<file path="config.mk">
export PLATFORM = asap7
export DESIGN_NAME = online_otf_convert
export DESIGN_NICKNAME = d
export VERILOG_FILES = /design/src/rtl/online_otf_convert_pkg.sv /design/src/rtl/online_otf_step.sv /design/src/rtl/online_otf_convert.sv
export SDC_FILE = /design/constraint.sdc
export NUM_CORES = 1
export LEC_CHECK = 0
export BUFFER_PORTS_ARGS = -buffer_cell BUFx4_ASAP7_75t_R
export CORE_ASPECT_RATIO = 0.8
export CORE_MARGIN = 1
export CORE_UTILIZATION = 45
export CORNER = BC
export CTS_CLUSTER_SIZE = 10
export DETAILED_ROUTE_END_ITERATION = 8
export GPL_ROUTABILITY_DRIVEN = 0
export PLACE_DENSITY = 0.68
export SYNTH_ARGS = -nofsm -noshare
export SYNTH_HDL_FRONTEND = slang
export SYNTH_HIERARCHICAL = 1
export SYNTH_MINIMUM_KEEP_SIZE = 0
export SYNTH_SLANG_ARGS = --single-unit
</file>
<file path="constraint.sdc">
# times in ps, capacitances in fF
create_clock -name clk -period 174 [get_ports clk]
set_clock_uncertainty 10 [all_clocks]
set_input_delay 17.4 -clock clk [delete_from_list [all_inputs] [get_ports clk]]
set_output_delay 17.4 -clock clk [all_outputs]
set_load 1 [all_outputs]
</file>
<file path="src/rtl/online_otf_convert_pkg.sv">
// rtl/online_otf_convert_pkg.sv - shared online-arithmetic digit codes and FSM state encodings
package online_otf_convert_pkg;

    localparam int PLUS_BIT  = 1;
    localparam int MINUS_BIT = 0;

    localparam logic [1:0] DIGIT_ZERO = 2'b00;
    localparam logic [1:0] DIGIT_NEG  = 2'b01;
    localparam logic [1:0] DIGIT_POS  = 2'b10;

    typedef enum logic [1:0] {
        ST_IDLE = 2'd0,
        ST_CONV = 2'd1,
        ST_DONE = 2'd2
    } otf_state_e;

endpackage

</file>
<file path="src/rtl/online_otf_step.sv">
// rtl/online_otf_step.sv - one combinational on-the-fly conversion digit step
module online_otf_step
    import online_otf_convert_pkg::*;
#(
    parameter int W = 10
) (
    input  logic [W-1:0] q,
    input  logic [W-1:0] qm,
    input  logic [1:0]   digit,
    output logic [W-1:0] q_next,
    output logic [W-1:0] qm_next
);

    // Code 11 falls into the default arm and behaves exactly like a zero digit.
    always_comb begin
        q_next  = {q[W-2:0], 1'b0};
        qm_next = {qm[W-2:0], 1'b1};
        case (digit)
            DIGIT_POS: begin
                q_next  = {q[W-2:0], 1'b1};
                qm_next = {q[W-2:0], 1'b0};
            end
            DIGIT_NEG: begin
                q_next  = {qm[W-2:0], 1'b1};
                qm_next = {qm[W-2:0], 1'b0};
            end
            default: begin
            end
        endcase
    end

endmodule

</file>
<file path="src/rtl/online_otf_convert.sv">
// rtl/online_otf_convert.sv - serial MSD-first redundant-to-two's-complement converter
module online_otf_convert
    import online_otf_convert_pkg::*;
#(
    parameter int  Stage = 4,
    localparam int ND    = Stage + 5
) (
    input  logic            clk,
    input  logic            rst,
    input  logic [2*ND-1:0] y,
    input  logic            in_valid,
    output logic            in_ready,
    output logic [ND:0]     z,
    output logic            out_valid,
    input  logic            out_ready,
    output logic            busy
);

    localparam int             CNT_W    = $clog2(ND);
    localparam logic [CNT_W-1:0] CNT_LAST = CNT_W'(ND - 1);

    otf_state_e        state_q, state_d;
    logic [CNT_W-1:0]  cnt_q, cnt_d;
    logic [2*ND-1:0]   sr_q, sr_d;
    logic [ND:0]       q_q, q_d;
    logic [ND:0]       qm_q, qm_d;
    logic [ND:0]       z_q, z_d;
    logic [ND:0]       q_step, qm_step;

    online_otf_step #(.W(ND + 1)) u_step (
        .q       (q_q),
        .qm      (qm_q),
        .digit   (sr_q[2*ND-1 -: 2]),
        .q_next  (q_step),
        .qm_next (qm_step)
    );

    always_comb begin
        state_d = state_q;
        cnt_d   = cnt_q;
        sr_d    = sr_q;
        q_d     = q_q;
        qm_d    = qm_q;
        z_d     = z_q;
        case (state_q)
            ST_IDLE: begin
                if (in_valid) begin
                    state_d = ST_CONV;
                    sr_d    = y;
                    q_d     = '0;
                    qm_d    = '1;
                    cnt_d   = '0;
                end
            end
            ST_CONV: begin
                q_d  = q_step;
                qm_d = qm_step;
                sr_d = {sr_q[2*ND-3:0], 2'b00};
                // The last step publishes straight into z so out_valid and z rise together.
                if (cnt_q == CNT_LAST) begin
                    cnt_d   = '0;
                    state_d = ST_DONE;
                    z_d     = q_step;
                end else begin
                    cnt_d = cnt_q + CNT_W'(1);
                end
            end
            ST_DONE: begin
                if (out_ready) begin
                    state_d = ST_IDLE;
                end
            end
            default: begin
                state_d = ST_IDLE;
            end
        endcase
    end

    always_ff @(posedge clk or posedge rst) begin
        if (rst) begin
            state_q <= ST_IDLE;
            cnt_q   <= '0;
            sr_q    <= '0;
            q_q     <= '0;
            qm_q    <= '1;
            z_q     <= '0;
        end else begin
            state_q <= state_d;
            cnt_q   <= cnt_d;
            sr_q    <= sr_d;
            q_q     <= q_d;
            qm_q    <= qm_d;
            z_q     <= z_d;
        end
    end

    assign in_ready  = (state_q == ST_IDLE);
    assign out_valid = (state_q == ST_DONE);
    assign busy      = (state_q == ST_CONV);
    assign z         = z_q;

endmodule

</file>
# Word-level counts from Yosys, hierarchy flattened
# Index checks and enable logic that the tools add are counted.
# word_totals
reg_bits	52
inputBits	22
out_inout_bits	13
elab_cells	35
# op_classes
add_sub_neg	1
eq_ne	8
n_mux	15
reduce_logical	5
# ops
cell	n
$pmux W9 S2	3
$pmux W18 S2	1
$pmux W10 S2	1
$mux W18	1
$mux W9	2
$mux W4	2
$pmux W4 S2	1
$mux W2	3
$pmux W2 S3	1
$add A4 B1 Y4 const B	1
$eq A2 B1 Y1 const B	2
$eq A2 B2 Y1 const B	2
$eq A4 B4 Y1 const B	1
$ne A2 B1 Y1 const B	2
$reduce_and A2 Y1	2
$reduce_and A3 Y1	1
$logic_not A2 Y1	1
$ne A2 B2 Y1 const B	1
$reduce_bool A2 Y1	1

# Depth between registers and ports, before layout
# Gate-level depths: netlist of run 1.
# logic_depth
ltp_word	3
ltp_mapped	7
ltp_nobuf	5

# Cells and area by module
# Netlist of run 1, hierarchy kept.
# by_module_without_submodules
module	n_inst	cells_each	area_per_inst_um2	seq_area_each_um2
online_otf_convert	1	243	37.237	20.470
online_otf_step	1	46	4.622	0.000

# Least setup slack after synthesis of run 1
# No wires, ideal clock.
# synth_path
kind	reg2reg
startpoint	register state_q[0]
endpoint	register z_q[0] (netlist: z[0])
setup_ps	14.7
arrival_time_ps	144.7
required_time_ps	149.3
setup_slack_ps	4.6
stages_incl_launch_ff	7
n_path_buf	2
synth_period_minus_slack_ps	169.4
path_cell_list	DFFASRHQNx1 BUFx6f INVx6 AND5x2 BUFx6f AO21x1 OA21x2
# synth_via
elab_chain_cells	2
# synth_lines
item	line_no	rtl
from (decl)	online_otf_convert.sv:22	otf_state_e state_q, state_d;
from (signal assigned)	online_otf_convert.sv:88	state_q <= state_d;
$eq A2 B1 Y1	online_otf_convert.sv:45	case (state_q)
$reduce_and A2 Y1 (no line)	n/a	
to (signal assigned)	online_otf_convert.sv:93	z_q <= z_d;
to (decl)	online_otf_convert.sv:27	logic [ND:0] z_q, z_d;
# No other way between the ends.
# A chain may end at the register's enable or synchronous reset.

# Worst setup path after layout of run 1
# layout_path
startpoint	register state_q[1]
endpoint	register sr_q[8]
# layout_via
elab_chain_cells	3
word_cells_on_any_way	6
cone_classes	eq/ne: 2; mux: 1; reduce/logical: 3
# layout_lines
item	line_no	rtl
$eq A2 B1 Y1 / $logic_not A2 Y1 (equally long branches)	online_otf_convert.sv:45	
$reduce_bool A2 Y1 (no line) / $ne A2 B2 Y1 (equally long branches)	n/a	
$reduce_and A2 Y1 (no line)	n/a	
to (signal assigned)	online_otf_convert.sv:90	sr_q <= sr_d;
to (decl)	online_otf_convert.sv:24	logic [2*ND-1:0] sr_q, sr_d;
# Parallel ways exist; a longest one is shown, timed or not.

==> results of run 1 <==
-- power by group --
part	switching, uW	total [uW]	internal [uW]
sequential	102	873	771
combinational	831	1840	1010
clock	148	272	124
total	1080	2990	1910
-- per-layer routing --
| layer | vias to the layer above | GRT usage |
|---|---|---|
| M7 | - | 0 |
| M6 | 0 | 0 |
| M1 | 1171 | - |
| M4 | 27 | 0.0246 |
| M2 | 1692 | 0.199 |
| M3 | 222 | 0.134 |
| M5 | 0 | 0.0161 |
-- registers in the layout, indices dropped and copies added, names as in the netlist --
name     cells
q_q          9
z           10
sr_q        18
qm_q         9
state_q      2
cnt_q        4
-- worst max-delay path: stages, from the launching register on --
cell	delay (ps)
DFFASRHQNx1	49
BUFx6f	19
BUFx6f	15
NAND2x2	12
BUFx3	18
INVx3	11
OA211x2	25
AOI21x1	9
-- metrics by stage --
stage,setup TNS [ps],instances,hold slack (ps)
after floorplan,0,332,11.9
after global placement,0,425,28.6
after detailed placement,0,425,28.5
after CTS,-161,472,3.43
after global routing,-355,478,2.85
final,-233,478,4.15
-- worst paths after layout --
check / end / cells past startpoint
max: sr_q[8] / 7
min: sr_q[13] / 4
max reg2reg: sr_q[8] / 7
min reg2reg: sr_q[12] / 1
max in group asynchronous: z[8] / 5
min in group clk: sr_q[0] / 4
-- repair_timing --
action | 4_1_cts | 5_1_grt
resized for setup | 24 | 6
hold buffers | 26 | 0
hold endpoints to repair | 37 | 0
pin swaps | 1 | 5
cloned | 3 | 1
setup endpoints to repair | 31 | 50
setup buffers | 10 | 5
-- layout make-up --
type	count	area [um2]	share of cell area
Tap cell	62	1.81	0.0341
Clock buffer	7	0.831	0.0157
Sequential cell	52	19.7	0.371
Timing Repair Buffer	95	9.20	0.173
Clock inverter	1	0.102	0.00192
Multi-Input combinational cell	150	16.3	0.306
Tie cell	52	2.27	0.0429
Timing Repair inverter	1	0.0729	0.00137
Inverter	58	2.81	0.0530
==> metrics, run 1 <==
status=finished with violations; violated checks=setup timing; WL final=807 um; Min-Delay Path Class=in2async; fillcell total=452; CTS Buf Count=5; M4 wire len=104 um; ANT cells=0; worst ir drop on vdd=21.3 mV; Final setup viols=41; Setup WS post-layout=-11.8 ps; cell area power density=56,300 mW/mm2; Util after Layout=0.599; RSZ-0062 raised after global routing=yes; Remaining DRCs=0; reg2reg start=state_q[1]; CORE AREA=88.6 um2; Worst setup SP type=flop; Worst EP arrival=205 ps; Post-Synthesis Cells=281; Die Width=12.6 um; Routed Antenna Nets=0; first-pass GRT wire length=1330 um; grt total ovfl=0; clock buffer depth=2; Least-Margin Pin Slew=77.2 ps; Final Cycle Share=1.07; Via density=6.51; via count=3,112; worst slack, placed=0.219 ps; Synth-to-Final Area Change=30.8%; largest net degree at the start of global routing=22; fraction of layout instances using a drive strength above 1=0.421; vias in the first global route=2,756; row count=31; CTS tree=done; fin. max-slew vios=0; initial core utilization=0.458; wire length on M3=360 um; Final Power=2990 uW; Avg Cell Area, Syn=0.144 um2; Chip Height=10.5 um; drt first pass iters=3; r2r setup slk=-12 ps; 1st-iter DRT viols=104; die area=132 um2; Buffers on Ports=34; worst skew pair latency=42 ps; Final Hold Violating Endpoints=0; wire length per cell=1.69 um; most frequent cells in the layout=INVx1 (52), DFFASRHQNx1 (52), TIEHIx1 (52), BUFx2 (31), BUFx4 (31); leakage=0.0271 uW; number of max-cap violations=0; Max Freq=5380 MHz; crit path launch=state_q[1]; gr usage total=0.0759; DP Wirelength=543 um; IO Pins=35; critical path capture point type=flop; wl on M2=321 um; Ys Warns=33; nets@finish=437; clock root buffer=BUFx2; Post-Place Cell Area=47.6 um2; Critical Path RT=193 ps; final instance area=53.1 um2; Post-Synthesis Cell Area=40.6 um2; crit-path max FO=10; relative slew slack=0.759; crit path time final=186 ps; top sig layer=M5; register clock-pin slew on the reported worst setup and hold paths=36 ps; CP Class=reg2reg; htree depth=2; clk sink count=52
No activity file was read; power rests on OpenSTA's default activity.
==> run 2, diff against run 1 <==
--- a/config.mk
+++ b/config.mk
@@ -14,6 +14,7 @@
 export DETAILED_ROUTE_END_ITERATION = 8
 export GPL_ROUTABILITY_DRIVEN = 0
 export PLACE_DENSITY = 0.68
+export SETUP_SLACK_MARGIN = 30.0
 export SYNTH_ARGS = -nofsm -noshare
 export SYNTH_HDL_FRONTEND = slang
 export SYNTH_HIERARCHICAL = 1
==> run 2 against run 1 <==
Net effect:
- largest power group unchanged
- the run still ends with setup timing unresolved
- first-iteration DRC count shrank 27%
- die area is the same
- critical path depth shrank 3
- clock power shrank 22%
==> metrics, run 2 (synthesized netlist as in run 1, its figures left out) <==
Final Power=3220 uW (+7.7%); Max Freq=5570 MHz (+3.6%); fin. max-slew vios=0 (unchanged); Die Width=12.6 um (unchanged); clock root buffer=BUFx2; gr usage total=0.0848 (+0.00885); die area=132 um2 (unchanged); Via density=6.62 (+1.7%); CTS Buf Count=5 (unchanged); Synth-to-Final Area Change=38.2%; Min-Delay Path Class=in2async; worst skew pair latency=42 ps (about the same); Int Power=2050 uW (+7.4%); critical path capture point type=output port; crit path time final=179 ps (-6.37 ps); ANT cells=0 (unchanged); CP Class=reg2out; Least-Margin Pin Slew=72.8 ps (-4.40 ps); Final Cycle Share=1.03 (-0.0366); htree depth=2 (unchanged); status=finished with violations; via count=3,303 (+6.1%); M4 wire len=105 um (+0.96%); leakage=0.0309 uW (+14%); violated checks=setup timing; Remaining DRCs=0 (unchanged); grt total ovfl=0 (unchanged); Clock power frac=0.066 (-0.025); Routed Antenna Nets=0 (unchanged); worst slack, placed=2.43 ps (+2.21 ps); Final Hold Violating Endpoints=0 (unchanged); sw frac=0.363 (+0.00161); drt first pass iters=4 (+1); Worst setup SP type=flop; nets@finish=458 (+4.8%); Critical Path RT=147 ps (-47 ps); CORE AREA=88.6 um2 (unchanged); worst ir drop on vdd=20.0 mV (-6.1%); crit-path max FO=6 (-4); number of max-cap violations=0 (unchanged); footprint of the multi-input gates=16.5 um2 (+1.3%); most frequent cells in the layout=DFFASRHQNx1 (52), TIEHIx1 (52), INVx1 (50), BUFx2 (33), BUFx3 (29); Buffers on Ports=34 (unchanged); WL final=905 um (+12%); final instance area=56.1 um2 (+5.7%); clock buffer depth=2 (unchanged); Setup WS post-layout=-5.41 ps (+6.37 ps); Sequential Power Share=0.273 (-0.019); vias in the first global route=2,969 (+7.7%); fillcell total=441 (-2.4%); first-pass GRT wire length=1470 um (+10%); largest net degree at the start of global routing=25 (+14%); max reg flops=18 (unchanged); Critical Path Most Common Cell=BUFx6f; worst-path cell chain=BUFx6f -> BUFx12f -> AND2x4 -> BUFx6f; wl on M2=345 um (+7.5%); reg2reg start=state_q[0]; cell area power density=57,300 mW/mm2 (+1.9%); CP peak stage delay=47 ps (-2 ps); Worst EP arrival=152 ps (-53 ps); r2r setup slk=-3 ps (+9 ps); DP Wirelength=561 um (+3.4%); Reg area=19.7 um2 (unchanged); Chip Height=10.5 um (unchanged); IO Pins=35 (unchanged); CTS tree=done; row count=31 (unchanged); 1st-iter DRT viols=76 (-27%); Hold WS=4.37 ps (+0.218 ps); r2r endpoint=z[4]; relative slew slack=0.773 (+0.0137); RSZ-0062 raised after global routing=yes; register clock-pin slew on the reported worst setup and hold paths=32 ps (-3 ps); wire length per cell=1.81 um (+7.4%); Switch Pwr=1170 uW (+8.1%); fraction of layout instances using a drive strength above 1=0.453 (+0.0324); register with the most flip-flops=sr_q; clk sink count=52 (unchanged); initial core utilization=0.458 (unchanged); Final setup viols=24 (-41%); Post-Place Cell Area=47.4 um2 (-0.43%); Crit-path slowest cell=DFFASRHQNx1; Util after Layout=0.633 (+0.0341); wire length on M3=432 um (+20%); combinational power share=0.660 (+0.043); Worst Reg-to-Reg Cells=6 (-1)
==> run 2: cell count changes in the layout (fill, tap and decap cells not counted), sizes merged <==
cell   previous run  this run
BUF             102       121
NAND2             7         8
OA21             14        15
==> run 2: critical path: cells and delay by family (launching register included) <==
family        cells  cell delay (ps)
flops             1               47
simple gates      1               14
buf+inv           3               46
==> run 2: how the worst max path moves through the flow <==
stage | start | end | depth (start not counted)
2_1_floorplan | state_q[0] | sr_q[17] | 6
3_3_place_gp | cnt_q[3] | z[3] | 5
3_5_place_dp | state_q[0] | sr_q[12] | 4
4_1_cts | state_q[1] | in_ready | 4
5_1_grt | state_q[1] | in_ready | 4
6_report | state_q[1] | in_ready | 4
==> run 2: routing by layer <==
| metal | GRT usage | up-vias | share of wire |
|---|---|---|---|
| M7 | 0 | - | 0 |
| M6 | 0 | 0 | 0 |
| M5 | 0.0173 | 0 | 0.023 |
| M4 | 0.0169 | 28 | 0.12 |
| M3 | 0.167 | 264 | 0.48 |
| M2 | 0.213 | 1795 | 0.38 |
| M1 | - | 1216 | - |
==> run 2: cell type report <==
| cell class | instances | area share |
|---|---|---|
| Tap cell | 62 | 0.0322 |
| Timing Repair Buffer | 113 | 0.215 |
| Tie cell | 52 | 0.0406 |
| Timing Repair inverter | 2 | 0.00364 |
| Clock buffer | 8 | 0.0122 |
| Inverter | 58 | 0.0509 |
| Multi-Input combinational cell | 152 | 0.293 |
| Sequential cell | 52 | 0.351 |
==> run 2: metrics by stage <==
step	instances	setup TNS, ps
after floorplan	332	0
after global placement	422	0
final	499	-46.8
after detailed placement	422	0
after CTS	490	-5.88
after global routing	499	-157
==> run 2: repair_timing <==
action / 4_1_cts / 5_1_grt
hold endpoints to repair: 36 / 0
setup buffers: 23 / 9
hold buffers: 26 / 0
endpoints found under the setup margin: 54 / 65
gates cloned: 11 / 0
gates resized for setup: 55 / 8
pin swaps: 23 / 7
==> run 2: power groups by stage <==
stage / Sequential, uW / Combinational (uW) / Clock, uW
after global routing: 887 / 2200 / 229
after global placement: 899 / 1630 / 0
after floorplan: 882 / 1480 / 0
final: 879 / 2120 / 213
after detailed placement: 900 / 1650 / 0
after CTS: 876 / 2040 / 218
==> run 3, diff against run 2 <==
--- a/config.mk
+++ b/config.mk
@@ -17,6 +17,4 @@
 export SETUP_SLACK_MARGIN = 30.0
 export SYNTH_ARGS = -nofsm -noshare
 export SYNTH_HDL_FRONTEND = slang
-export SYNTH_HIERARCHICAL = 1
-export SYNTH_MINIMUM_KEEP_SIZE = 0
 export SYNTH_SLANG_ARGS = --single-unit
==> run 3 against run 2 <==
Net effect:
- core utilization up 4.1 points
- first-iteration DRC count did not move
- total power shrank 0.90%
- wire length fell by 4.2%
- via count down 4.2%
- sequential cell count did not move
- cell area grew 0.44%
- register-to-register slack got worse by 7 ps
- global-route usage fell by 0.24 points
- combinational power fell by 4%
- maximum frequency down 2.6%
- worst hold slack gained 0.84 ps
- critical path type is now reg2reg
- the run still ends with setup timing unresolved
- largest cell class unchanged
==> metrics, run 3 <==
status=finished with violations; violated checks=setup timing; leakage=0.0324 uW (+4.8%); row count=30 (-3.2%); Final Cycle Share=1.06 (+0.0272); Die Width=12.3 um (-2.1%); CP peak stage delay=51 ps (+4 ps); synth unique cells=26; fraction of layout instances using a drive strength above 1=0.417 (-0.0362); post-synth top area share=0.512; Remaining DRCs=0 (unchanged); vias in the first global route=2,853 (-3.9%); wire length per cell=1.78 um (-1.8%); largest cells by area after synthesis=DFFASRHQNx1 (51%), OA211x2 (5.1%), AOI21x1 (4.8%); DP Wirelength=510 um (-9.1%); fin. max-slew vios=0 (unchanged); biggest area consumer among synthesized cells=DFFASRHQNx1; grt total ovfl=0 (unchanged); largest net degree at the start of global routing=22 (-12%); Critical Path RT=192 ps (+45 ps); WL final=867 um (-4.2%); Final Hold Violating Endpoints=0 (unchanged); Util after Layout=0.674 (+0.0412); Buffers on Ports=34 (unchanged); fin cells=487 (-2.4%); critical path capture point type=flop; wire length on M3=432 um (unchanged); Final setup viols=40 (+67%); RSZ-0062 raised after global routing=yes; most frequent cells in the layout=DFFASRHQNx1 (52), TIEHIx1 (52), BUFx3 (37), BUFx2 (33), INVx1 (28); Via density=6.49 (-1.9%); first-pass GRT wire length=1370 um (-6.9%); final instance area=56.3 um2 (+0.44%); crit-path max FO=13 (+7); Synth-to-Final Area Change=46.2%; 1st-iter DRT viols=76 (unchanged); gr usage total=0.0823 (-0.00243); worst ir drop on vdd=16.8 mV (-16%); Routed Antenna Nets=0 (unchanged); CORE AREA=83.5 um2 (-5.7%); Post-Synthesis Cells=256 (-8.9%); asr flop ratio synth=1.00; initial core utilization=0.461 (+0.00323); count leader, synth=DFFASRHQNx1; cell area power density=56,600 mW/mm2 (-1.3%); Ys Warns=1 (-97%); ys flop type=DFFASRHQNx1; max reg flops=18 (unchanged); Worst setup SP type=flop; Post-Synthesis Cell Area=38.5 um2 (-5.0%); fillcell total=416 (-5.7%); Setup WS post-layout=-10.1 ps (-4.72 ps); Worst EP arrival=202 ps (+50 ps); via count=3,163 (-4.2%); Min-Delay Path Class=in2reg; footprint of the multi-input gates=16.4 um2 (about the same); CTS Buf Count=5 (unchanged); wl on M2=312 um (-9.6%); Cell Count Post-Placement=410 (-2.8%); ANT cells=0 (unchanged); Post-Place Cell Area=47.4 um2 (about the same); drt first pass iters=3 (-1); number of max-cap violations=0 (unchanged); htree depth=2 (unchanged); number of synthesized register bits=52; Avg Cell Area, Syn=0.151 um2 (+4.2%); worst-path cell chain=BUFx3 -> BUFx6f -> BUFx12f -> OR3x1 -> OA211x2 -> AOI21x1; Least-Margin Pin Slew=54.6 ps (-18.2 ps); register clock-pin slew on the reported worst setup and hold paths=33 ps (about the same); worst skew pair latency=42 ps (about the same); clock root buffer=BUFx2; nets@finish=449 (-2.0%); crit path time final=184 ps (+4.72 ps); register with the most flip-flops=sr_q; M4 wire len=97 um (-7.6%); die area=127 um2 (-4.2%); sequential share of the synthesized area=0.512; Chip Height=10.3 um (-2.1%); CTS tree=done; clk sink count=52 (unchanged); Hold Path Depth=4; clock buffer depth=2 (unchanged); CP Class=reg2reg; IO Pins=35 (unchanged); top cells by count, synth=DFFASRHQNx1 (52), INVx1 (34), AO21x1 (21), OR3x1 (18); Reg area=19.7 um2 (unchanged); Worst Reg-to-Reg Cells=6 (unchanged); Crit-path slowest cell=DFFASRHQNx1; relative slew slack=0.830 (+0.0569); Max Freq=5430 MHz (-2.6%)
-- run 3: power by group --
part / internal [uW] / switching [uW] / leakage (uW)
sequential: 760 / 166 / 0.00602
combinational: 1110 / 923 / 0.0259
clock: 91.2 / 136 / 0.000522
total: 1960 / 1220 / 0.0324
-- run 3: final cells by class --
| cell class | instances | area share |
|---|---|---|
| flip-flops and latches | 52 | 0.350 |
| multi-input cells | 152 | 0.292 |
| repair buffers | 125 | 0.238 |
| tie cells | 52 | 0.0404 |
| inverters | 37 | 0.0321 |
| well taps | 60 | 0.0311 |
| clock buffers | 7 | 0.0127 |
| repair inverters | 2 | 0.00362 |
-- run 3: layer usage --
metal | vias to the layer above | GRT usage | part of all wire
M5 | 0 | 0.0215 | 0.029
M6 | 0 | 0 | 0
M2 | 1751 | 0.199 | 0.36
M7 | - | 0 | 0
M4 | 28 | 0.0216 | 0.11
M3 | 205 | 0.161 | 0.50
M1 | 1179 | - | -
-- run 3: final timing paths --
path / start / endpoint / slack [ps]
min reg2reg: qm_q[8] / qm_q[8] / 29
min: y[1] / sr_q[1] / 5
min in group asynchronous: rst / z[4] / 7
max reg2reg: state_q[0] / sr_q[10] / -10
max in group asynchronous: rst / sr_q[16] / 82
max: state_q[0] / sr_q[10] / -10
-- run 3: through the flow --
stage	total power, uW	hold slack [ps]	setup TNS, ps	setup WS (ps)
after floorplan	2270	11.9	-80.9	-9.87
after global placement	2500	22.1	0	3.62
after detailed placement	2520	22.1	0	0.800
after CTS	3000	3.84	-93.6	-6.55
after global routing	3290	1.77	-442	-15.8
final	3190	5.21	-228	-10.1
-- run 3: cell families after synthesis --
| group | share of synthesized area |
|---|---|
| and+or+nand+nor | 0.132 |
| buffers and inverters | 0.0779 |
| DFF | 0.512 |
| other | 0.00114 |
| AOI/OAI and AO/OA | 0.277 |
-- run 3: timing repair --
action,in CTS,in global routing
hold buffers,28,0
setup buffers,19,15
endpoints found under the setup margin,57,65
endpoints found under the hold margin,30,0
pin swaps,10,8
gates resized for setup,36,32
gates cloned,7,1
-- run 3: worst max-delay path: cells and delay by family (launching register included) --
family                 cells  cell delay, ps
AOI/OAI and AO/OA          2              35
buffers and inverters      3              49
DFF                        1              51
and+or+nand+nor            1              21
